## config.mk

```make
export PLATFORM = ihp-sg13g2
export DESIGN_NAME = fpmul_shiftadd_core_flat
export DESIGN_NICKNAME = d
export VERILOG_FILES = /design/src/rtl/fpmul_shiftadd_core_if.sv /design/src/rtl/fpmul_shiftadd_core.sv /design/src/flat_wrapper.sv
export SDC_FILE = /design/constraint.sdc
export NUM_CORES = 1
export LEC_CHECK = 0
export BUFFER_PORTS_ARGS = -buffer_cell sg13g2_buf_4
export CAP_MARGIN = 15
export CORE_UTILIZATION = 41
export CTS_CLUSTER_DIAMETER = 100
export DETAILED_ROUTE_END_ITERATION = 10
export PLACE_DENSITY = 0.65
export SLEW_MARGIN = 20
export SYNTH_ARGS = -nofsm -noshare
export SYNTH_HDL_FRONTEND = slang
export SYNTH_SLANG_ARGS = --single-unit
```

## constraint.sdc

```tcl
create_clock -name clk -period 8.39 [get_ports clk]
set_input_delay 1.2585 -clock clk [delete_from_list [all_inputs] [get_ports clk]]
set_output_delay 1.2585 -clock clk [all_outputs]
set_load 0.05 [all_outputs]
```

## src/rtl/fpmul_shiftadd_core_if.sv

```systemverilog
// rtl/fpmul_shiftadd_core_if.sv - start/done handshake and operand/result bundle for the multiplier core
interface fpmul_shiftadd_core_if #(
  parameter int W = 32
);
  logic         start;
  logic [W-1:0] in1;
  logic [W-1:0] in2;
  logic         busy;
  logic         done;
  logic [W-1:0] tmp_result;

  modport master (
    output start, in1, in2,
    input  busy, done, tmp_result
  );

  modport slave (
    input  start, in1, in2,
    output busy, done, tmp_result
  );
endinterface

```

## src/rtl/fpmul_shiftadd_core.sv

```systemverilog
// rtl/fpmul_shiftadd_core.sv - sequential single-precision multiplier using a radix-2 shift-add loop
module fpmul_shiftadd_core #(
  parameter int EXP_W = 8,
  parameter int MAN_W = 23,
  parameter int BIAS  = 127
) (
  input  logic                  clk,
  input  logic                  rst,
  fpmul_shiftadd_core_if.slave  bus
);
  localparam int DW    = 1 + EXP_W + MAN_W;
  localparam int SIG_W = MAN_W + 1;
  localparam int ACC_W = 2 * SIG_W;
  localparam int EW    = EXP_W + 2;
  localparam int CNT_W = $clog2(SIG_W);
  localparam logic signed [EW-1:0] EXP_MAX = EW'((1 << EXP_W) - 1);
  localparam logic [CNT_W-1:0]     CNT_LAST = CNT_W'(SIG_W - 1);

  typedef enum logic [1:0] {S_IDLE, S_MUL, S_NORM, S_DONE} state_t;

  state_t                 r_state;
  logic                   r_sign;
  logic [SIG_W-1:0]       r_ma;
  logic [SIG_W-1:0]       r_mb;
  logic signed [EW-1:0]   r_exp;
  logic [ACC_W-1:0]       r_acc;
  logic [CNT_W-1:0]       r_cnt;
  logic                   r_busy;
  logic                   r_done;
  logic [DW-1:0]          r_result;
  logic [DW-1:0]          r_pend;

  logic [EXP_W-1:0]       w_ea;
  logic [EXP_W-1:0]       w_eb;
  logic [EW-1:0]          w_exp_in;
  logic                   w_top;
  logic [MAN_W-1:0]       w_man;
  logic signed [EW-1:0]   w_exp_n;
  logic [DW-1:0]          w_norm_res;

  assign w_ea     = bus.in1[DW-2 -: EXP_W];
  assign w_eb     = bus.in2[DW-2 -: EXP_W];
  // Biased sum minus one bias; two guard bits keep over/underflow visible as a signed value
  assign w_exp_in = {2'b00, w_ea} + {2'b00, w_eb} - EW'(BIAS);

  // Normalize the finished product and select the special-range encodings
  always_comb begin
    w_top      = r_acc[ACC_W-1];
    w_man      = w_top ? r_acc[ACC_W-2 -: MAN_W] : r_acc[ACC_W-3 -: MAN_W];
    w_exp_n    = w_top ? (r_exp + EW'(1)) : r_exp;
    w_norm_res = {r_sign, {(DW-1){1'b0}}};
    if (r_acc == '0) begin
      w_norm_res = {r_sign, {(DW-1){1'b0}}};
    end else if (w_exp_n >= EXP_MAX) begin
      w_norm_res = {r_sign, {EXP_W{1'b1}}, {MAN_W{1'b0}}};
    end else if (w_exp_n <= $signed(EW'(0))) begin
      w_norm_res = {r_sign, {(DW-1){1'b0}}};
    end else begin
      w_norm_res = {r_sign, w_exp_n[EXP_W-1:0], w_man};
    end
  end

  // Control FSM with registered busy/done/result outputs
  always_ff @(posedge clk) begin
    if (rst) begin
      r_state  <= S_IDLE;
      r_sign   <= 1'b0;
      r_ma     <= '0;
      r_mb     <= '0;
      r_exp    <= '0;
      r_acc    <= '0;
      r_cnt    <= '0;
      r_busy   <= 1'b0;
      r_done   <= 1'b0;
      r_result <= '0;
      r_pend   <= '0;
    end else begin
      r_done <= 1'b0;
      case (r_state)
        S_IDLE: begin
          if (bus.start) begin
            r_sign  <= bus.in1[DW-1] ^ bus.in2[DW-1];
            r_ma    <= {|w_ea, bus.in1[MAN_W-1:0]};
            r_mb    <= {|w_eb, bus.in2[MAN_W-1:0]};
            r_exp   <= w_exp_in;
            r_acc   <= '0;
            r_cnt   <= '0;
            r_busy  <= 1'b1;
            r_state <= S_MUL;
          end
        end
        S_MUL: begin
          if (r_mb[0]) begin
            r_acc <= r_acc + ({{SIG_W{1'b0}}, r_ma} << r_cnt);
          end
          r_mb  <= r_mb >> 1;
          r_cnt <= r_cnt + CNT_W'(1);
          if (r_cnt == CNT_LAST) begin
            r_state <= S_NORM;
          end
        end
        S_NORM: begin
          r_pend  <= w_norm_res;
          r_state <= S_DONE;
        end
        S_DONE: begin
          r_result <= r_pend;
          r_done   <= 1'b1;
          r_busy   <= 1'b0;
          r_state  <= S_IDLE;
        end
        default: r_state <= S_IDLE;
      endcase
    end
  end

  assign bus.busy       = r_busy;
  assign bus.done       = r_done;
  assign bus.tmp_result = r_result;
endmodule

```

## src/flat_wrapper.sv

```systemverilog
// flat-port wrapper written by rule: the top's interface ports become plain ports
module fpmul_shiftadd_core_flat 
#(
  parameter int EXP_W = 8,
  parameter int MAN_W = 23,
  parameter int BIAS  = 127
)
  (clk, rst, bus_start, bus_in1, bus_in2, bus_busy, bus_done, bus_tmp_result);
  fpmul_shiftadd_core_if bus_i ();
  input  logic clk;
  input  logic rst;
  input wire logic [$bits(bus_i.start)-1:0] bus_start;
  input wire logic [$bits(bus_i.in1)-1:0] bus_in1;
  input wire logic [$bits(bus_i.in2)-1:0] bus_in2;
  output wire logic [$bits(bus_i.busy)-1:0] bus_busy;
  output wire logic [$bits(bus_i.done)-1:0] bus_done;
  output wire logic [$bits(bus_i.tmp_result)-1:0] bus_tmp_result;
  assign bus_i.start = bus_start;
  assign bus_i.in1 = bus_in1;
  assign bus_i.in2 = bus_in2;
  assign bus_busy = bus_i.busy;
  assign bus_done = bus_i.done;
  assign bus_tmp_result = bus_i.tmp_result;
  fpmul_shiftadd_core #(.EXP_W(EXP_W), .MAN_W(MAN_W), .BIAS(BIAS)) u_core (.clk(clk), .rst(rst), .bus(bus_i));
endmodule
```

==> flow_summary.ini, run 1 <==
[sta]
unrepaired_setup_endpoints_after_global_routing = false
drv_fanout = 1
finalCritPeriodShare = 0.5067
largest_clock_skew_in_the_final_design_ps = 14.71
worst_pin_slew_ps = 594.8
max_slew_margin = 0.7628
finalHoldViolations = 0
report.final.setup_viol = 0
period_minus_slack_ps = 4251
timing.final.max_slew_violations = 0
clock.fmax_mhz = 235.2
timing.setup.tns_ps = 0

[clocking]
insertion_delay_of_the_later_clocked_pin_in_the_worst_skew_pair_ps = 390
numCtsBuffers = 49
ctsRootBufferMaster = sg13g2_buf_8
cts-root-to-sink-buffers = 3
tritoncts = done
post_cts_resize_count = 0
cts_hold_repair.buffers = 0
post-cts-setup-buffer-count = 0
cts_htree_levels = 5
path_clk_slew_ps = 30
tritoncts_num_sinks = 180

[synthesis]
synth_seq_area_share = 0.3373
yosysWarningCount = 1
ys_types = 40
syn-cell-area_um2 = 26140
syn_avg_cell_area_um2 = 14.04
postSynthRegisterBits = 180
synthCells = 1862

[layout]
antenna_cells_inserted = 0
layout.cells.most_common_list = 221 x sg13g2_nor2_1, 200 x sg13g2_nand2_1, 180 x sg13g2_dfrbpq_1, 180 x sg13g2_tiehi, 160 x sg13g2_buf_1
regArea_um2 = 8818
layout.cells.most_common = sg13g2_nor2_1
finish.utilization = 0.4664
area_added_between_synthesis_and_finish_pct = 12.16
fillCellCount = 3794
post_route_cells_drive_above_1_share = 0.08017
nets = 2165
multiInputGateArea_um2 = 14520

[detailed_routing]
drt-initial-drc-count = 873
detail_route.wl_per_cell_um = 26.44
via_count = 13316
drt-total-wl_um = 55740
firstDrtPassIters = 5
detail_route.drc_violations = 0
via_per_inst = 6.317
drtAntennaViolNets = 0

[grt]
grt.total_usage = 0.08915
gr-max-usage-layer = Metal2
metal2_usage = 0.2161
first_global_vias = 13473
metal3_usage = 0.1455
grt_max_degree = 17
grt_overflow_total = 0
global_route_wire_length_before_repair_um = 88630
number_of_antenna_violations_at_the_first_check_in_global_routing = 0
grt_use_metal4 = 0.001714

[run_status]
outcome = finished with violations
failed_checks = fanout limit

[placement]
gp_congestion = 0.5175
hpwlAfterDp_um = 44510
io_buffer_count = 100

[worst_hold_path]
min_path_type = reg2reg
hold_depth = 2

[die]
placementRows = 66
dieArea_um2 = 82660
floorplan.core_area_um2 = 62870
floorplan.initialDensity = 0.4158
pin_count = 101
floorplan.die.height_um = 287.5
nWellTaps = 0
die_width_um = 287.5

[pwr]
worst_ir_drop_vdd_v = 0.002176
power_leakage_nw = 2235
cellPowerDensity_nw_per_um2 = 77.58
totalPowerFinal_mw = 2.275

[setup_path]
start_kind = flip-flop
timing.critical_path.to_type = flip-flop
worstPathMaxFanout = 8
worstRegToRegCells = 23
critPathArrivalTime_ps = 4500
cp_data_required_time_ps = 8640
crit_type = reg2reg

[run]
cap_viol_max_count = 0
## worst paths after layout
path,from,endpoint,slack (ps)
max reg2reg,u_core.r_cnt[1],u_core.r_acc[45],4140
min,u_core.r_ma[7],u_core.r_ma[7],300
min reg2reg,u_core.r_ma[7],u_core.r_ma[7],300
max,u_core.r_cnt[1],u_core.r_acc[45],4140
## synthesized netlist by cell type (all sizes together)
cell,instances,area [µm²]
a21o,31,395.5
a21oi,157,1462
a221oi,31,450.0
a22oi,118,1280
and2,24,217.7
and3,15,190.5
and4,5,72.58
buf,254,2302
dfrbpq,180,8818
inv,90,497.1
mux2,71,1290
mux4,43,1638
nand2,201,1462
nand2b,24,217.7
nand3,45,408.2
nand3b,3,38.10
nand4,23,250.4
nor2,221,1604
nor2b,29,270.3
nor3,41,393.7
nor4,26,293.9
o21ai,116,1052
or2,18,163.3
or3,9,114.3
or4,3,43.55
tiehi,1,7.258
xnor2,62,899.9
xor2,21,304.8
## layer usage
layer / vias up / wire [µm]
Metal1: 6880 / -
Metal2: 6047 / 28380
Metal3: 380 / 24930
Metal4: 9 / 2354
Metal5: - / 69
## area by class of cell
type / instances / area share
Inverter: 90 / 0.01695
Clock buffer: 49 / 0.05130
Multi-Input combinational cell: 1337 / 0.4951
Timing Repair Buffer: 260 / 0.08910
Sequential cell: 180 / 0.3007
Tie cell: 180 / 0.04455
Clock inverter: 12 / 0.002228
## cell families (layout without fill, tap and decap cells)
logic type,Yosys count,in the layout,share of synthesized area
AOI/OAI and AO/OA,453,453,0.1775
muxes,114,114,0.1120
xor gates and xnor gates,83,83,0.04609
DFF,180,180,0.3373
buffers and inverters,344,411,0.1071
other,1,180,0.0002777
and+or+nand+nor,687,687,0.2196
## flip-flops by register name, indices dropped and copies added (netlist names)
register and cells:
u_core.r_pend 32, u_core.r_ma 24, u_core.r_mb 24, u_core.bus.busy 1
u_core.r_cnt 5, u_core.r_acc 48, u_core.bus.done 1, u_core.r_exp 10
u_core.r_sign 1, u_core.r_state 2, u_core.bus.tmp_result 32
## report_power, final
| part | switching [mW] | internal [mW] | total (mW) |
|---|---|---|---|
| registers | 0.0132 | 1.19 | 1.20 |
| clock network | 0.291 | 0.571 | 0.863 |
| logic | 0.119 | 0.0929 | 0.212 |
| total | 0.422 | 1.85 | 2.27 |
## metrics by stage
stage	cell area (µm²)	instances	setup WS [ps]	hold slack, ps
floorplan	27440	2041	5324	273.7
global placement	27750	2047	4408	283.6
detailed placement	27750	2047	4243	292.7
CTS	29320	2108	4204	259.6
global route	29320	2108	3785	267.2
finish	29320	2108	4139	296.1
## worst max-delay path: stages (launching register included)
cell             delay [ps]
sg13g2_dfrbpq_1         290
sg13g2_buf_1            270
sg13g2_buf_1            300
sg13g2_buf_1            240
sg13g2_buf_1            190
sg13g2_mux4_1           200
sg13g2_a22oi_1           90
sg13g2_nand2_1          110
sg13g2_mux2_1           230
sg13g2_xnor2_1          140
sg13g2_nor3_2           130
sg13g2_nand4_1          280
sg13g2_or3_1            220
sg13g2_a21oi_2          100
sg13g2_a21oi_2           60
sg13g2_a221oi_1         330
sg13g2_a21o_2           170
sg13g2_nand4_1          160
sg13g2_a21oi_2          130
sg13g2_o21ai_1          100
sg13g2_a21oi_2          100
sg13g2_xnor2_1          100
sg13g2_a21oi_1          100
sg13g2_o21ai_1          100
No activity file was read; power rests on OpenSTA's default activity.
==> inputs of run 2 (changes only) <==
- clock period: 8.39 -> 4.1 ns (I/O delays scaled with it)
==> flow_summary.ini, run 2 (synthesized netlist as in run 1, its figures left out) <==
[run_status]
outcome = finished with violations
failed_checks = fanout limit

[pwr]
comb_power_share = 0.093
pwr-share-clk = 0.378
cellPowerDensity_nw_per_um2 = 158.0
p_seq_frac = 0.529
worst_ir_drop_vdd_v = 0.01258
power_switching_uw = 855.9
swShare = 0.1842
internal_power_mw = 3.787
totalPowerFinal_mw = 4.645
power_leakage_nw = 2230

[setup_path]
startpoint = u_core.r_cnt[0]
worstPathMaxFanout = 8
critPathArrivalTime_ps = 4080
timing.critical_path.to_type = flip-flop
timing.rr.start = u_core.r_cnt[0]
cp_data_required_time_ps = 4350
crit_type = reg2reg
start_kind = flip-flop

[die]
floorplan.core_area_um2 = 62870
floorplan.die.height_um = 287.5
pin_count = 101
die_width_um = 287.5
placementRows = 66
nWellTaps = 0
floorplan.initialDensity = 0.4158
dieArea_um2 = 82660

[sta]
finalHoldViolations = 0
clock.fmax_mhz = 261.1
report.final.setup_viol = 0
finalCritPeriodShare = 0.9340
unrepaired_setup_endpoints_after_global_routing = false
drv_fanout = 1
worst_pin_slew_ps = 558.3
largest_clock_skew_in_the_final_design_ps = 16.82
max_slew_margin = 0.7773
timing.final.max_slew_violations = 0
period_minus_slack_ps = 3830
timing.setup.tns_ps = 0

[layout]
number_of_flip_flops_in_the_largest_register = 48
antenna_cells_inserted = 0
nets = 2173
finish.utilization = 0.4678
layout.cells.most_common_list = 221 x sg13g2_nor2_1, 200 x sg13g2_nand2_1, 180 x sg13g2_dfrbpq_1, 180 x sg13g2_tiehi, 161 x sg13g2_buf_1
final_cell_count_no_fill = 2116
register_ranked_first_by_flip_flop_count = u_core.r_acc
layout.cells.most_common = sg13g2_nor2_1
area_added_between_synthesis_and_finish_pct = 12.49
post_route_cells_drive_above_1_share = 0.08318

[clocking]
path_clk_slew_ps = 30
insertion_delay_of_the_later_clocked_pin_in_the_worst_skew_pair_ps = 390
cts-root-to-sink-buffers = 3
ctsRootBufferMaster = sg13g2_buf_8
tritoncts_num_sinks = 180
cts_hold_repair.buffers = 0
cts_htree_levels = 5
numCtsBuffers = 49
tritoncts = done

[grt]
first_global_vias = 13206
global_route_wire_length_before_repair_um = 87130
number_of_antenna_violations_at_the_first_check_in_global_routing = 0
grt_max_degree = 17
grt.total_usage = 0.08811
grt_overflow_total = 0

[detailed_routing]
firstDrtPassIters = 5
detail_route.drc_violations = 0
drt-total-wl_um = 55440
drt-initial-drc-count = 864
routed-wl-metal4_um = 2136
via_count = 13274
route.layer.metal2.wl_um = 28590
via_per_inst = 6.273
detail_route.wl_per_cell_um = 26.20
drtAntennaViolNets = 0
routed_wl_metal3_um = 24680

[worst_hold_path]
min-delay-start = u_core.bus.busy
min_path_type = reg2reg

[placement]
io_buffer_count = 100
gp_congestion = 0.5324
hpwlAfterDp_um = 44410
place.detailed.instances = 2054

[run]
cap_viol_max_count = 0
-- run 2: layout make-up --
| cell class | count | area, µm² |
|---|---|---|
| inverter | 90 | 497.1 |
| clock inverter | 12 | 65.32 |
| multi-input combinational | 1337 | 14520 |
| tie | 180 | 1306 |
| sequential | 180 | 8818 |
| fill | 3800 | 33460 |
| timing repair buffer | 268 | 2698 |
| clock buffer | 49 | 1504 |
-- run 2: metal layers --
metal,part of all wire,up-vias,track usage
Metal5,0.00047,-,0
Metal4,0.039,8,0.002649
Metal3,0.45,340,0.1430
Metal2,0.52,6032,0.2136
Metal1,-,6894,-
-- run 2: power groups by stage --
stage / logic (mW) / registers (mW) / clock network [mW]
2_1_floorplan: 0.342 / 2.46 / 0
3_5_place_dp: 0.426 / 2.48 / 0
5_1_grt: 0.476 / 2.46 / 1.87
3_3_place_gp: 0.420 / 2.48 / 0
6_report: 0.432 / 2.46 / 1.76
4_1_cts: 0.427 / 2.46 / 1.79
-- run 2: final timing paths --
path / endpoint / slack, ps / cells after the start
worst min-delay path: u_core.bus.busy / 290 / 2
worst max-delay path: u_core.r_acc[45] / 270 / 20
worst max register to register: u_core.r_acc[45] / 270 / 20
worst min register to register: u_core.bus.busy / 290 / 2
-- run 2: through the flow --
| stage | hold slack, ps | worst slack, ps | area (µm²) |
|---|---|---|---|
| finish | 289.3 | 270.5 | 29410 |
| floorplan | 273.7 | 1034 | 27440 |
| CTS | 268.3 | 289.0 | 29380 |
| global placement | 284.8 | 413.2 | 27810 |
| global route | 281.8 | 3.718 | 29410 |
| detailed placement | 284.4 | 320.9 | 27810 |
-- run 2: worst max-delay path, cell delays in order, from the launching register on --
cell,delay [ps]
sg13g2_dfrbpq_1,310
sg13g2_buf_1,330
sg13g2_mux4_1,330
sg13g2_mux2_1,180
sg13g2_a22oi_1,180
sg13g2_nand2b_1,170
sg13g2_nand4_1,170
sg13g2_nor3_2,170
sg13g2_nand4_1,250
sg13g2_or3_1,210
sg13g2_a21oi_2,90
sg13g2_a21oi_2,50
sg13g2_a221oi_1,310
sg13g2_a21o_2,170
sg13g2_nand4_1,150
sg13g2_a21oi_2,130
sg13g2_o21ai_1,100
sg13g2_a21oi_2,100
sg13g2_xnor2_1,110
sg13g2_a21oi_1,90
sg13g2_o21ai_1,90
-- run 2: what timing repair did --
item | in CTS | in global routing
setup buffers | 0 | 1
setup endpoints to repair | 0 | 3
resized for setup | 0 | 0
==> inputs of run 3 (changes only) <==
- CORE_MARGIN: default -> 18
- CORE_UTILIZATION: 41 -> 52
- PLACE_DENSITY: 0.65 -> 0.78
==> flow_summary.ini, run 3 (synthesized netlist as in run 1, its figures left out) <==
[detailed_routing]
via_count = 13722
detail_route.wl_per_cell_um = 26.23
detail_route.drc_violations = 0
firstDrtPassIters = 5
via_per_inst = 6.467
drt-total-wl_um = 55670
drt-initial-drc-count = 1214
drtAntennaViolNets = 0

[setup_path]
crit_type = reg2reg
critPathArrivalTime_ps = 4130
worst_r2r_endpoint = u_core.r_acc[33]
timing.critical_path.cells = buf_2 > buf_1 > buf_1 > mux4_1 > mux2_1 > a22oi_1 > a21oi_1 > a21o_1 > a21oi_1 > nand2b_1 > nor4_1 > o21ai_1 > buf_1 > and2_1 > a221oi_1 > or4_1 > o21ai_1 > o21ai_1 > nand3_1 > a21oi_2 > xnor2_1 > o21ai_1 > nor2b_2
timing.rr.start = u_core.r_cnt[1]
worstPathMaxFanout = 7
critical_path.most_common_cell = sg13g2_o21ai_1
timing.critical_path.to_type = flip-flop
startpoint = u_core.r_cnt[1]
critical_path.endpoint = u_core.r_acc[33]
worst-r2r-setup-slack_ps = 230
cp_slowest_stage_delay_ps = 310
cp_data_required_time_ps = 4350
start_kind = flip-flop
critical_path.slowest_cell = sg13g2_dfrbpq_1
worstRegToRegCells = 23

[clocking]
cts_htree_levels = 5
path_clk_slew_ps = 30
cts-root-to-sink-buffers = 3
ctsRootBufferMaster = sg13g2_buf_8
tritoncts = done
numCtsBuffers = 49
insertion_delay_of_the_later_clocked_pin_in_the_worst_skew_pair_ps = 380
cts_hold_repair.buffers = 0
tritoncts_num_sinks = 180

[grt]
grt_max_degree = 17
grt_overflow_total = 0
gr-max-usage-layer = Metal2
metal2_usage = 0.2691
first_global_vias = 13380
grt.total_usage = 0.1063
grt_use_metal4 = 0.006995
global_route_wire_length_before_repair_um = 87870
number_of_antenna_violations_at_the_first_check_in_global_routing = 0
metal3_usage = 0.1615

[run]
cap_viol_max_count = 0

[sta]
period_minus_slack_ps = 3875
clock.fmax_mhz = 258.1
worst_pin_slew_ps = 450.2
unrepaired_setup_endpoints_after_global_routing = false
timing.final.max_slew_violations = 0
finalHoldViolations = 0
finalCritPeriodShare = 0.9450
max_slew_margin = 0.8205
report.final.setup_viol = 0
postLayoutSetupSlackWorst_ps = 225.4
largest_clock_skew_in_the_final_design_ps = 10.52
drv_fanout = 1
timing.setup.tns_ps = 0

[layout]
register_ranked_first_by_flip_flop_count = u_core.r_acc
antenna_cells_inserted = 0
nets = 2179
number_of_flip_flops_in_the_largest_register = 48
post_route_cells_drive_above_1_share = 0.08200
final_cell_count_no_fill = 2122
layout.cells.most_common = sg13g2_nor2_1
layout.cells.most_common_list = 221 x sg13g2_nor2_1, 200 x sg13g2_nand2_1, 180 x sg13g2_dfrbpq_1, 180 x sg13g2_tiehi, 169 x sg13g2_buf_1
area_added_between_synthesis_and_finish_pct = 12.60

[worst_hold_path]
min_path_type = reg2reg

[die]
placementRows = 59
floorplan.core_area_um2 = 49890
floorplan.die.height_um = 260.2
pin_count = 101
die_width_um = 260.2
nWellTaps = 0
floorplan.initialDensity = 0.5241
dieArea_um2 = 67720

[placement]
dp_slack_ps = 291.5
io_buffer_count = 100
place.detailed.instances = 2055
hpwlAfterDp_um = 43670
gp_congestion = 0.5882

[pwr]
cellPowerDensity_nw_per_um2 = 158.5
worst_ir_drop_vdd_v = 0.003008
power_leakage_nw = 1440

[run_status]
failed_checks = fanout limit
outcome = finished with violations
run 3: changes by cell type in the layout (fill, tap and decap cells not counted):
| cell | change |
|---|---|
| sg13g2_buf_1 | +8 |
| sg13g2_buf_2 | -2 |
| sg13g2_buf_4 | +1 |
| sg13g2_buf_8 | -1 |
run 3: worst min-delay path by stage:
| stage | from | endpoint | depth (start not counted) |
|---|---|---|---|
| 3_3_place_gp | u_core.bus.busy | u_core.bus.busy | 2 |
| 4_1_cts | u_core.r_pend[30] | u_core.r_pend[30] | 2 |
| 6_report | u_core.bus.busy | u_core.bus.busy | 2 |
| 5_1_grt | u_core.bus.busy | u_core.bus.busy | 2 |
| 3_5_place_dp | u_core.bus.busy | u_core.bus.busy | 2 |
| 2_1_floorplan | u_core.r_pend[27] | u_core.r_pend[27] | 2 |
run 3: where the power goes:
part           total [mW]  internal (mW)  switching [mW]
logic               0.434          0.191           0.243
registers            2.46           2.43          0.0298
clock network        1.77           1.17           0.606
run 3: area by class of cell:
cell class | count | area, µm²
Sequential cell | 180 | 8818
Multi-Input combinational cell | 1337 | 14520
Tie cell | 180 | 1306
Timing Repair Buffer | 274 | 2729
Fill cell | 2662 | 20450
Clock buffer | 49 | 1504
Inverter | 90 | 497.1
Clock inverter | 12 | 65.32
run 3: stage by stage:
stage | hold slack [ps] | utilization | power (mW) | cell area, µm²
finish | 294.6 | 0.5901 | 4.666 | 29440
CTS | 296.4 | 0.5892 | 4.673 | 29390
detailed placement | 289.8 | 0.5578 | 2.902 | 27820
global placement | 287.1 | 0.5578 | 2.891 | 27820
global route | 306.6 | 0.5901 | 4.807 | 29440
floorplan | 273.7 | - | 2.799 | 27440
run 3: worst max-delay path, delay by kind of cell, from the launching register on:
| kind | cells | cell delay, ps |
|---|---|---|
| compound gates | 10 | 1480 |
| simple gates | 6 | 720 |
| buf+inv | 4 | 690 |
| mux | 2 | 470 |
| flops | 1 | 310 |
| xor+xnor | 1 | 80 |
run 3: routing by layer:
| metal | routed length (µm) | up-vias |
|---|---|---|
| Metal1 | - | 6915 |
| Metal2 | 28080 | 6203 |
| Metal3 | 23690 | 592 |
| Metal4 | 3802 | 12 |
| Metal5 | 94 | - |
run 3: what timing repair did:
action / 4_1_cts / 5_1_grt
hold endpoints to repair: 0 / 0
setup buffers: 0 / 6
setup endpoints to repair: 0 / 6
gates resized for setup: 0 / 1
